===== config.mk =====
export PLATFORM = ihp-sg13g2
export DESIGN_NAME = csr_exec
export DESIGN_NICKNAME = d
export VERILOG_FILES = /design/src/rtl/csr_exec.sv
export SDC_FILE = /design/constraint.sdc
export NUM_CORES = 1
export LEC_CHECK = 0
export BUFFER_PORTS_ARGS = -buffer_cell sg13g2_buf_1
export CORE_MARGIN = 22
export CORE_UTILIZATION = 49
export DETAILED_ROUTE_END_ITERATION = 6
export PLACE_DENSITY = 0.89
export SLEW_MARGIN = 20
export SYNTH_ARGS = -nofsm -noshare
export SYNTH_HDL_FRONTEND = slang
export SYNTH_SLANG_ARGS = --single-unit

===== constraint.sdc =====
create_clock -name clk -period 1.05 [get_ports clk]
set_input_delay 0.105 -clock clk [delete_from_list [all_inputs] [get_ports clk]]
set_output_delay 0.105 -clock clk [all_outputs]
set_load 0.02 [all_outputs]

===== src/rtl/csr_exec.sv =====
// CSR instruction sequencer: decodes one SYSTEM-opcode CSR op, reads the old value,
// issues a single write/set/clear strobe, and returns the old value on a writeback handshake.
module csr_exec #(
    parameter int unsigned XLEN     = 32,
    parameter bit          RO_CHECK = 1'b1
) (
    input  logic            clk,
    input  logic            reset,
    input  logic            in_valid,
    output logic            in_ready,
    input  logic [31:0]     instr,
    input  logic [XLEN-1:0] rs1_data,
    output logic [11:0]     csr_imm,
    output logic [XLEN-1:0] csr_wdata,
    output logic            csr_rw,
    output logic            csr_rs,
    output logic            csr_rc,
    input  logic [XLEN-1:0] csr_rdata,
    output logic            wb_valid,
    input  logic            wb_ready,
    output logic [4:0]      wb_rd,
    output logic [XLEN-1:0] wb_data,
    output logic            wb_we,
    output logic            illegal,
    output logic            ins_counter_up
);

    localparam logic [6:0] OpSystem = 7'b1110011;

    typedef enum logic [1:0] {StIdle, StRead, StWrite, StResp} state_e;

    state_e          state_q, state_d;
    logic [4:0]      rd_q;
    logic [4:0]      src_q;
    logic [2:0]      f3_q;
    logic [11:0]     csr_imm_q;
    logic [XLEN-1:0] csr_wdata_q;
    logic [XLEN-1:0] rdata_q;
    logic            illegal_q;

    logic            accept;
    logic [2:0]      in_f3;
    logic            in_legal;
    logic            do_write;
    logic            ro_viol;
    logic            strobe_en;

    assign in_f3  = instr[14:12];
    // f3 of 000 or 100 is not a CSR op; both have f3[1:0] == 0.
    assign in_legal = (instr[6:0] == OpSystem) && (in_f3[1:0] != 2'b00);
    assign accept   = in_valid && in_ready;

    // Set/clear with a zero source never modifies the CSR, so it never strobes.
    assign do_write  = (f3_q[1:0] == 2'b01) || (src_q != 5'd0);
    assign ro_viol   = RO_CHECK && do_write && (csr_imm_q[11:10] == 2'b11);
    assign strobe_en = (state_q == StWrite) && do_write && !ro_viol;

    always_comb begin
        state_d = state_q;
        unique case (state_q)
            StIdle: begin
                if (accept) begin
                    state_d = in_legal ? StRead : StResp;
                end
            end
            StRead:  state_d = StWrite;
            StWrite: state_d = StResp;
            StResp: begin
                if (wb_ready) begin
                    state_d = StIdle;
                end
            end
            default: state_d = StIdle;
        endcase
    end

    always_ff @(posedge clk or negedge reset) begin
        if (!reset) begin
            state_q <= StIdle;
        end else begin
            state_q <= state_d;
        end
    end

    always_ff @(posedge clk or negedge reset) begin
        if (!reset) begin
            rd_q        <= '0;
            src_q       <= '0;
            f3_q        <= '0;
            csr_imm_q   <= '0;
            csr_wdata_q <= '0;
            rdata_q     <= '0;
            illegal_q   <= 1'b0;
        end else begin
            if (accept) begin
                rd_q        <= instr[11:7];
                src_q       <= instr[19:15];
                f3_q        <= in_f3;
                csr_imm_q   <= instr[31:20];
                csr_wdata_q <= in_f3[2] ? {{(XLEN-5){1'b0}}, instr[19:15]} : rs1_data;
                illegal_q   <= !in_legal;
            end
            if (state_q == StRead) begin
                rdata_q <= csr_rdata;
            end
            if (state_q == StWrite && ro_viol) begin
                illegal_q <= 1'b1;
            end
        end
    end

    // Gated by reset so the core sees no ready while the block is held in reset.
    assign in_ready = reset && (state_q == StIdle);

    assign csr_imm   = csr_imm_q;
    assign csr_wdata = csr_wdata_q;

    // Strobes decode from state, so an asynchronous reset drops them at once.
    assign csr_rw = strobe_en && (f3_q[1:0] == 2'b01);
    assign csr_rs = strobe_en && (f3_q[1:0] == 2'b10);
    assign csr_rc = strobe_en && (f3_q[1:0] == 2'b11);

    assign wb_valid       = (state_q == StResp);
    assign wb_rd          = wb_valid ? rd_q : 5'd0;
    assign wb_data        = (wb_valid && !illegal_q) ? rdata_q : '0;
    assign wb_we          = wb_valid && (rd_q != 5'd0) && !illegal_q;
    assign illegal        = wb_valid && illegal_q;
    assign ins_counter_up = wb_valid && wb_ready && !illegal_q;

endmodule


==> impl_metrics.py, run 1 <==
metrics = {
    "place": {
        "placed_cell_area_um2": 8960,
        "place_congestion": 0.623,
        "place_hpwl_um": 14300,
        "port-buffer-count": 188,
    },
    "status": {
        "violations": "fanout limit, setup timing",
        "outcome": "finished with violations",
    },
    "sta": {
        "final.setup_skew_ps": 2.71,
        "layout_setup_ws_ps": -231,
        "setup_viol": 76,
        "max_slew_margin_pct": 90.8,
        "hold_viol": 0,
        "rsz0062_at_grt": "true",
        "fmax_ghz": 0.781,
        "finalCritPeriodShare_pct": 122,
        "slew_violations": 0,
        "drv_fanout": 1,
        "tightestPinTransition_ps": 230,
        "min_period_ps": 1280,
        "fin_setup_tns_ps": -7570,
    },
    "drt": {
        "drtPass1Iterations": 4,
        "dr_total_vias": 3890,
        "dr_wl_metal4_um": 1000,
        "routedLengthmetal2_um": 12100,
        "drt-wirelength-per-cell_um": 32.3,
        "drc": 0,
        "drt_iter0_drc": 238,
        "routed_wl_um": 22100,
        "wl_metal3_um": 8940,
        "postRouteAntennaNets": 0,
        "vias_per_cell": 5.70,
    },
    "setup_path": {
        "endpoint_kind": "output port",
        "rr_worst_depth": 7,
        "critical_path_class": "flip-flop to output port",
        "crit_path_start_kind": "flip-flop",
        "worstPathMaxFanout": 8,
        "r2r_end": "csr_wdata[23]$_DFFE_PN0P_",
        "reg2reg_from": "state_q[0]$_DFFE_PN0P_",
        "r2r_slack_ps": -60,
        "arrival_ps": 1180,
        "crit_required_ps": 940,
    },
    "run": {
        "maxCapViolations": 0,
    },
    "cells_and_area": {
        "syn_to_final_growth_pct": 54.5,
        "diodes": 0,
        "design_area_um2": 11500,
        "drive_above_1_share_pct": 16.6,
        "nNetsFinal": 779,
    },
    "global_routing": {
        "antenna_found_initial": 0,
        "grt_pass1_vias": 3955,
        "grt.total_usage_pct": 10.1,
        "grt_pass1_wl_um": 31000,
        "grt_max_degree": 17,
        "grt_overflow": 0,
    },
    "synthesis": {
        "synthSimpleGateAreaFrac_pct": 15.6,
        "syn_nets": 446,
        "yosysSeqAreaShare_pct": 60.0,
        "synth-seq-cells": 91,
        "synth_comb_area_leader": "simple AND/OR/NAND/NOR gates",
        "synthCells": 346,
        "synthXorXnorAreaFrac_pct": 0,
        "synth.distinct_cells": 22,
        "synth_area_per_cell_um2": 21.5,
        "syn_area_um2": 7430,
        "ys_warn_count": 1,
        "muxShareOfSynthArea_pct": 13.7,
        "synth_compound_area_share_pct": 4.91,
    },
    "die": {
        "initial_core_util_pct": 50.0,
        "die_w_um": 167,
        "die_area_um2": 27900,
        "nWellTaps": 0,
        "row_count": 32,
        "io_pins": 189,
        "fp.dieH_um": 167,
        "coreArea_um2": 14900,
    },
    "min_path": {
        "hold_depth": 4,
        "hold_class": "input port to flip-flop",
        "hp-start": "rs1_data[1]",
        "whs_endpoint": "csr_wdata[1]$_DFFE_PN0P_",
    },
    "power_and_ir_drop": {
        "vdd_ir_drop_max_uv": 14200,
        "leakagePower_uw": 0.340,
        "power_density_nw_per_um2": 1120,
    },
    "clocking": {
        "numCtsBuffers": 17,
        "tritoncts": "done",
        "clkTransAtPathRegs_ps": 40,
        "cts_htree_levels": 4,
        "root_buffer": "buf_4",
        "clk_latency_ps": 330,
        "cts_num_sinks": 91,
        "cts_buffer_depth": 2,
    },
}
-- stage by stage --
stage          total power [µW]  instances  hold WS, ps  util [%]  worst slack, ps
6_report                  12900        682         33.3      77.2             -231
5_1_grt                   13400        682         17.4      77.2             -278
4_1_cts                   12700        678         4.44      75.0             -168
3_5_place_dp              10400        567          274      60.3            -2.14
3_3_place_gp              10200        567          269      60.3             32.4
2_1_floorplan              9230        346          184         -              124
-- worst max path at each step --
stage / start / endpoint / slack [ps] / depth (start not counted)
floorplan: state_q[1]$_DFFE_PN0P_ / wb_data[0] / 120 / 6
global placement: state_q[1]$_DFFE_PN0P_ / wb_data[22] / 30 / 5
detailed placement: state_q[1]$_DFFE_PN0P_ / wb_data[24] / -2 / 5
CTS: state_q[1]$_DFFE_PN0P_ / wb_data[24] / -170 / 6
global route: state_q[1]$_DFFE_PN0P_ / wb_data[12] / -280 / 6
finish: state_q[0]$_DFFE_PN0P_ / wb_data[16] / -230 / 6
-- cell usage in the layout, fill, tap and decap left out, types with 3 or more instances in the layout --
cell and n:
buf_2 28, buf_8 55, mux2_1 56, nand2_1 36, a21oi_1 5, inv_1 6
and2_2 9, nor2b_1 8, nand2b_1 31, nor2b_2 3, buf_1 177, buf_4 10
dlygate4sd3_1 84, nand3_1 4, dfrbpq_1 89, and2_1 34, o21ai_1 33
-- power breakdown --
group / total (µW) / switching [µW] / internal [µW]
registers: 7450 / 595 / 6860
clock network: 2010 / 845 / 1160
logic: 3410 / 1660 / 1750
total: 12900 / 3100 / 9770
-- layer usage --
layer | up-vias | GRT usage, % | part of all wire (%)
Metal2 | 1865 | 26.6 | 55
Metal5 | - | 0 | 0.068
Metal4 | 2 | 0.113 | 4.5
Metal3 | 121 | 15.0 | 41
Metal1 | 1902 | - | -
-- synthesized netlist by cell type --
| cell | n | area share (%) |
|---|---|---|
| buf_16 | 3 | 1.8 |
| nor2_2 | 1 | 0.15 |
| dfrbpq_1 | 91 | 60 |
| a22oi_1 | 1 | 0.15 |
| buf_1 | 3 | 0.29 |
| nand2b_1 | 31 | 3.8 |
| a21oi_1 | 6 | 0.73 |
| inv_1 | 1 | 0.073 |
| nor2b_2 | 1 | 0.17 |
| nand3_1 | 4 | 0.49 |
| nor2b_1 | 10 | 1.2 |
| or2_1 | 1 | 0.12 |
| nand4_1 | 1 | 0.15 |
| and2_1 | 43 | 5.3 |
| buf_8 | 4 | 1.3 |
| nor2_1 | 2 | 0.20 |
| nand2_1 | 37 | 3.6 |
| nor4_1 | 3 | 0.44 |
| buf_2 | 5 | 0.61 |
| mux2_1 | 56 | 14 |
| o21ai_1 | 33 | 4.0 |
| buf_4 | 9 | 1.8 |
-- layout make-up --
class                           instances  area, µm²
Clock inverter                          5       27.2
Fill cell                             544       3390
Timing Repair Buffer                  338       4010
Multi-Input combinational cell        230       2590
Sequential cell                        91       4460
Inverter                                1       5.44
Clock buffer                           17        392
-- flip-flops by register name, indices dropped and copies added, names as in the netlist --
name and count:
csr_wdata 32, f3_q 2, rd_q 5, state_q 2, rdata_q 32, csr_imm 12, illegal_q 1, src_q 5
-- logic make-up after synthesis --
group	Yosys count
and+or+nand+nor	134
DFF	91
muxes	56
AOI/OAI and AO/OA	40
buffers and inverters	25
-- worst max-delay path: stages, from the launching register on --
cell and delay, ps:
dfrbpq_2 200, and2_1 100, nor2b_2 120, buf_8 110
buf_8 80, and2_1 130, buf_8 100
-- what timing repair did --
item | CTS | global route
pin swaps | 12 | 6
endpoints found under the setup margin | 44 | 119
endpoints found under the hold margin | 84 | 0
setup buffers | 6 | 5
resized for setup | 68 | 41
hold buffers | 84 | 0
(Power assumes the default switching activity.)
==> run 2: changes to the inputs <==
Clock period 1.05 ns to 1.44 ns, I/O delays scaled along.
==> run 2 against run 1 <==
  * Clock power is 27% lower
  * Critical endpoint is now wb_data[5]
  * Combinational power is 36% lower
  * Highest routed layer is now Metal4
  * Worst hold slack worse by 19 ps
  * First-iteration DRC count is 36% lower
  * Via count is 7.8% lower
  * Final cell count is 3.8% lower
  * Die area stayed put
  * Clock skew is 5.7 ps higher
  * Core utilization is 6.9 points lower
  * Sequential share of layout area is 3.8 points higher
  * The flow finishes with violations (fanout limit)
  * Critical path depth stayed put
  * Wire length is 12% lower
==> impl_metrics.py, run 2 (same netlist as run 1, synthesis figures left out) <==
metrics = {
    "cells_and_area": {
        "layout_common_cells": "buf_1 (218), dfrbpq_1 (89), dlygate4sd3_1 (72), mux2_1 (56), and2_1 (43)",
        "instances_no_fill": 656,
        "final_common_cell": "buf_1",
        "nNetsFinal": 753,
        "syn_to_final_growth_pct": 40.6,
        "fin_util_pct": 70.3,
        "diodes": 0,
        "drive_above_1_share_pct": 6.71,
    },
    "die": {
        "nWellTaps": 0,
        "fp.dieH_um": 167,
        "coreArea_um2": 14900,
        "row_count": 32,
        "initial_core_util_pct": 50.0,
        "die_w_um": 167,
        "io_pins": 189,
        "die_area_um2": 27900,
    },
    "global_routing": {
        "grt.total_usage_pct": 8.92,
        "grt_pass1_vias": 3702,
        "grt_overflow": 0,
        "grt-busiest-layer": "Metal2",
        "grt_max_degree": 17,
        "grtUsagemetal2_pct": 22.2,
        "metal4_usage_pct": 0,
        "grt_util_metal3_pct": 14.3,
        "antenna_found_initial": 0,
        "grt_pass1_wl_um": 27500,
    },
    "sta": {
        "fin_worst_hold_slack_ps": 13.8,
        "drv_fanout": 1,
        "min_period_ps": 1380,
        "tightestPinTransition_ps": 320,
        "final.setup_skew_ps": 8.36,
        "slew_violations": 0,
        "hold_viol": 0,
        "fmax_ghz": 0.726,
        "fin_setup_tns_ps": 0,
        "finalCritPeriodShare_pct": 95.6,
        "setup_viol": 0,
        "max_slew_margin_pct": 87.2,
    },
    "run": {
        "maxCapViolations": 0,
    },
    "power_and_ir_drop": {
        "power_density_nw_per_um2": 869,
        "leakagePower_uw": 0.368,
        "vdd_ir_drop_max_uv": 22100,
    },
    "clocking": {
        "tritoncts": "done",
        "root_buffer": "buf_4",
        "clk_latency_ps": 340,
        "cts_htree_levels": 4,
        "clkTransAtPathRegs_ps": 30,
        "numCtsBuffers": 17,
        "cts_buffer_depth": 2,
        "cts_num_sinks": 91,
    },
    "status": {
        "outcome": "finished with violations",
        "violations": "fanout limit",
    },
    "min_path": {
        "hold_class": "input port to flip-flop",
    },
    "place": {
        "placed_cells": 560,
        "port-buffer-count": 188,
        "place_congestion": 0.612,
        "place_hpwl_um": 14100,
    },
    "setup_path": {
        "critical_path_class": "flip-flop to output port",
        "endpoint_kind": "output port",
        "worstPathMaxFanout": 6,
        "arrival_ps": 1230,
        "crit_path_start_kind": "flip-flop",
        "crit_required_ps": 1300,
    },
    "drt": {
        "drc": 0,
        "drt_iter0_drc": 152,
        "dr_total_vias": 3587,
        "drt-wirelength-per-cell_um": 29.5,
        "routed_wl_um": 19400,
        "postRouteAntennaNets": 0,
        "drtPass1Iterations": 4,
        "vias_per_cell": 5.47,
    },
}
[run 2: cell count changes in the layout (fill, tap and decap cells not counted), sizes merged]
cell,delta
dlygate4sd3,-12
buf,-14
[run 2: final timing paths]
path	startpoint	slack, ps	endpoint	cells after the start
worst min-delay path	csr_rdata[5]	10	rdata_q[5]$_DFFE_PN0P_	2
max in group asynchronous	reset	730	csr_wdata[16]$_DFFE_PN0P_	5
min in group asynchronous	reset	130	csr_imm[8]$_DFFE_PN0P_	2
worst min register to register	csr_wdata[29]$_DFFE_PN0P_	280	csr_wdata[29]$_DFFE_PN0P_	2
worst max register to register	state_q[0]$_DFFE_PN0P_	280	csr_wdata[9]$_DFFE_PN0P_	6
worst max-delay path	state_q[1]$_DFFE_PN0P_	60	wb_data[5]	6
[run 2: critical path: stages, from the launching register on]
cell and delay [ps]:
dfrbpq_2 210, and2_1 100, nor2b_2 110, buf_8 90
buf_1 120, and2_1 120, buf_1 140
[run 2: repair_timing]
item,in CTS,in global routing
setup buffers,0,2
gates cloned,0,0
gates resized for setup,1,22
endpoints found under the setup margin,8,35
endpoints found under the hold margin,56,16
pin swaps,0,0
hold buffers,56,16
[run 2: power breakdown]
group          internal (µW)  switching [µW]
Sequential              5000             424
Combinational           1080            1110
Clock                    848             611
[run 2: area by class of cell]
cell class	instances	area, µm²
clock inverter	5	27.2
sequential	91	4460
inverter	1	5.44
clock buffer	17	392
timing repair buffer	312	3020
fill	637	4420
multi-input combinational	230	2540
[run 2: layer usage]
metal	vias up	part of all wire, %	routed length, µm
Metal4	0	2.7	519
Metal2	1656	53	10300
Metal5	-	0	0
Metal1	1836	-	-
Metal3	95	44	8530
[run 2: metrics by stage]
step	instance area, µm²	setup WS, ps	power, µW
finish	10400	63.1	9070
global route	10400	-25.4	9460
detailed placement	8750	264	7490
floorplan	7430	475	6730
CTS	10100	-1.08	9040
global placement	8750	331	7380
==> run 3: changes to the inputs <==
--- a/config.mk
+++ b/config.mk
@@ -11,2 +11,3 @@
 export DETAILED_ROUTE_END_ITERATION = 6
+export HOLD_SLACK_MARGIN = 0.1
 export PLACE_DENSITY = 0.89
==> constraint.sdc (replaced) <==
create_clock -name clk -period 1.44 [get_ports clk]
set_input_delay 0.072 -clock clk [delete_from_list [all_inputs] [get_ports clk]]
set_output_delay 0.072 -clock clk [all_outputs]
set_load 0.02 [all_outputs]
==> run 3 against run 2 <==
  * The flow still finishes with violations (fanout limit)
  * Count of clock-buffer cells in the layout unchanged
  * Worst hold slack improved by 110 ps
  * Register-to-register slack got worse by 150 ps
  * First-iteration DRC count increased by 62%
  * Final cell count increased by 3.5%
  * Combinational power increased by 6%
  * Critical path type unchanged
==> impl_metrics.py, run 3 (same netlist as run 1, synthesis figures left out) <==
metrics = {
    "status": {
        "outcome": "finished with violations",
        "violations": "fanout limit",
    },
    "place": {
        "placed_cells": 559,
        "placed_cell_area_um2": 8770,
        "place_congestion": 0.608,
        "place_hpwl_um": 13900,
        "port-buffer-count": 188,
    },
    "sta": {
        "setup_viol": 0,
        "fmax_ghz": 0.726,
        "fin_worst_hold_slack_ps": 126,
        "final.setup_skew_ps": 4.41,
        "slew_violations": 0,
        "min_period_ps": 1380,
        "hold_viol": 0,
        "max_slew_margin_pct": 85.0,
        "fin_setup_tns_ps": 0,
        "tightestPinTransition_ps": 377,
        "drv_fanout": 1,
        "finalCritPeriodShare_pct": 95.6,
    },
    "die": {
        "die_area_um2": 27900,
        "nWellTaps": 0,
        "fp.dieH_um": 167,
        "die_w_um": 167,
        "io_pins": 189,
        "coreArea_um2": 14900,
        "row_count": 32,
        "initial_core_util_pct": 50.0,
    },
    "drt": {
        "vias_per_cell": 5.84,
        "drtPass1Iterations": 5,
        "drc": 0,
        "dr_total_vias": 3964,
        "postRouteAntennaNets": 0,
        "drt_iter0_drc": 246,
        "drt-wirelength-per-cell_um": 31.9,
        "routed_wl_um": 21600,
    },
    "cells_and_area": {
        "seq_area_um2": 4460,
        "multi_input_area_um2": 2550,
        "final_common_cell": "buf_1",
        "diodes": 0,
        "syn_to_final_growth_pct": 45.7,
        "fillers": 561,
        "drive_above_1_share_pct": 5.30,
        "instances_no_fill": 679,
        "layout_common_cells": "buf_1 (223), dlygate4sd3_1 (96), dfrbpq_1 (91), mux2_1 (56), and2_1 (43)",
        "design_area_um2": 10800,
        "nNetsFinal": 776,
    },
    "clocking": {
        "cts_htree_levels": 4,
        "numCtsBuffers": 17,
        "cts_buffer_depth": 2,
        "clk_latency_ps": 320,
        "tritoncts": "done",
        "cts_num_sinks": 91,
        "root_buffer": "buf_4",
        "clkTransAtPathRegs_ps": 40,
    },
    "power_and_ir_drop": {
        "power_density_nw_per_um2": 849,
        "p_sw_share_pct": 23.8,
        "p_seq_share_pct": 58.9,
        "leakagePower_uw": 0.363,
        "intPower_uw": 7010,
        "clkPwrFrac_pct": 15.9,
        "power.switching_uw": 2190,
        "vdd_ir_drop_max_uv": 16500,
        "comb_power_share_pct": 25.2,
    },
    "setup_path": {
        "worstSetupStartpoint": "state_q[1]$_DFFE_PN0P_",
        "crit_required_ps": 1370,
        "max_stage_delay_ps": 230,
        "rr_worst_depth": 4,
        "endpoint": "wb_data[0]",
        "cp_cell_sequence": "and2_1 > nor2b_2 > buf_8 > buf_8 > buf_2 > and2_1 > buf_1",
        "reg2reg_from": "state_q[0]$_DFFE_PN0P_",
        "worstPathMaxFanout": 5,
        "r2r_slack_ps": 130,
        "arrival_ps": 1300,
        "critPathSlowestCell": "dfrbpq_1",
        "r2r_end": "rdata_q[20]$_DFFE_PN0P_",
        "endpoint_kind": "output port",
        "crit_path_start_kind": "flip-flop",
        "critical_path_class": "flip-flop to output port",
    },
    "global_routing": {
        "grtUsagemetal2_pct": 26.8,
        "grt_util_metal3_pct": 14.2,
        "antenna_found_initial": 0,
        "grt_overflow": 0,
        "grt_pass1_wl_um": 30800,
        "metal4_usage_pct": 0.677,
        "grt-busiest-layer": "Metal2",
        "grt_max_degree": 17,
        "grt_pass1_vias": 3905,
        "grt.total_usage_pct": 10.0,
    },
    "min_path": {
        "hold_class": "input port to async pin",
    },
    "run": {
        "maxCapViolations": 0,
    },
}
run 3: per-stage QoR:
| step | power (µW) | worst slack, ps | util [%] |
|---|---|---|---|
| after global placement | 7410 | 381 | 58.9 |
| after detailed placement | 7510 | 142 | 59.0 |
| after global routing | 9560 | -6.09 | 72.8 |
| final | 9200 | 63.3 | 72.8 |
| after floorplan | 6730 | 547 | - |
| after CTS | 9170 | 19.5 | 72.5 |
run 3: worst min path at each step:
stage | to
after floorplan | state_q[1]$_DFFE_PN0P_
after global placement | csr_wdata[24]$_DFFE_PN0P_
after detailed placement | csr_wdata[26]$_DFFE_PN0P_
after CTS | csr_imm[10]$_DFFE_PN0P_
after global routing | csr_imm[10]$_DFFE_PN0P_
final | csr_imm[9]$_DFFE_PN0P_
run 3: worst max-delay path, delay by kind of cell (launching register included):
kind | cells | cell delay (ps)
buffers and inverters | 4 | 390
flip-flops | 1 | 230
AND/OR/NAND/NOR | 3 | 370
run 3: timing repair:
action,4_1_cts,5_1_grt
gates resized for setup,1,9
hold buffers,97,0
setup buffers,0,2
endpoints found under the hold margin,91,0
endpoints found under the setup margin,4,20
pin swaps,0,2
run 3: layout make-up:
| cell class | count | area share (%) |
|---|---|---|
| multi-input cells | 230 | 23.5 |
| flip-flops and latches | 91 | 41.2 |
| inverters | 1 | 0.0503 |
| repair buffers | 335 | 31.4 |
| clock inverters | 5 | 0.251 |
| clock buffers | 17 | 3.62 |
run 3: power groups by stage:
stage | combinational [µW] | sequential [µW] | clock, µW
after floorplan | 1130 | 5600 | 0
after global placement | 2030 | 5390 | 0
after detailed placement | 2100 | 5420 | 0
after CTS | 2300 | 5400 | 1480
after global routing | 2510 | 5500 | 1560
final | 2320 | 5420 | 1460
run 3: metal layers:
| metal | vias to the layer above | share of wire, % | routed length [µm] |
|---|---|---|---|
| Metal1 | 1887 | - | - |
| Metal3 | 194 | 40 | 8620 |
| Metal5 | - | 0.032 | 7 |
| Metal2 | 1877 | 54 | 11600 |
| Metal4 | 6 | 6.5 | 1410 |
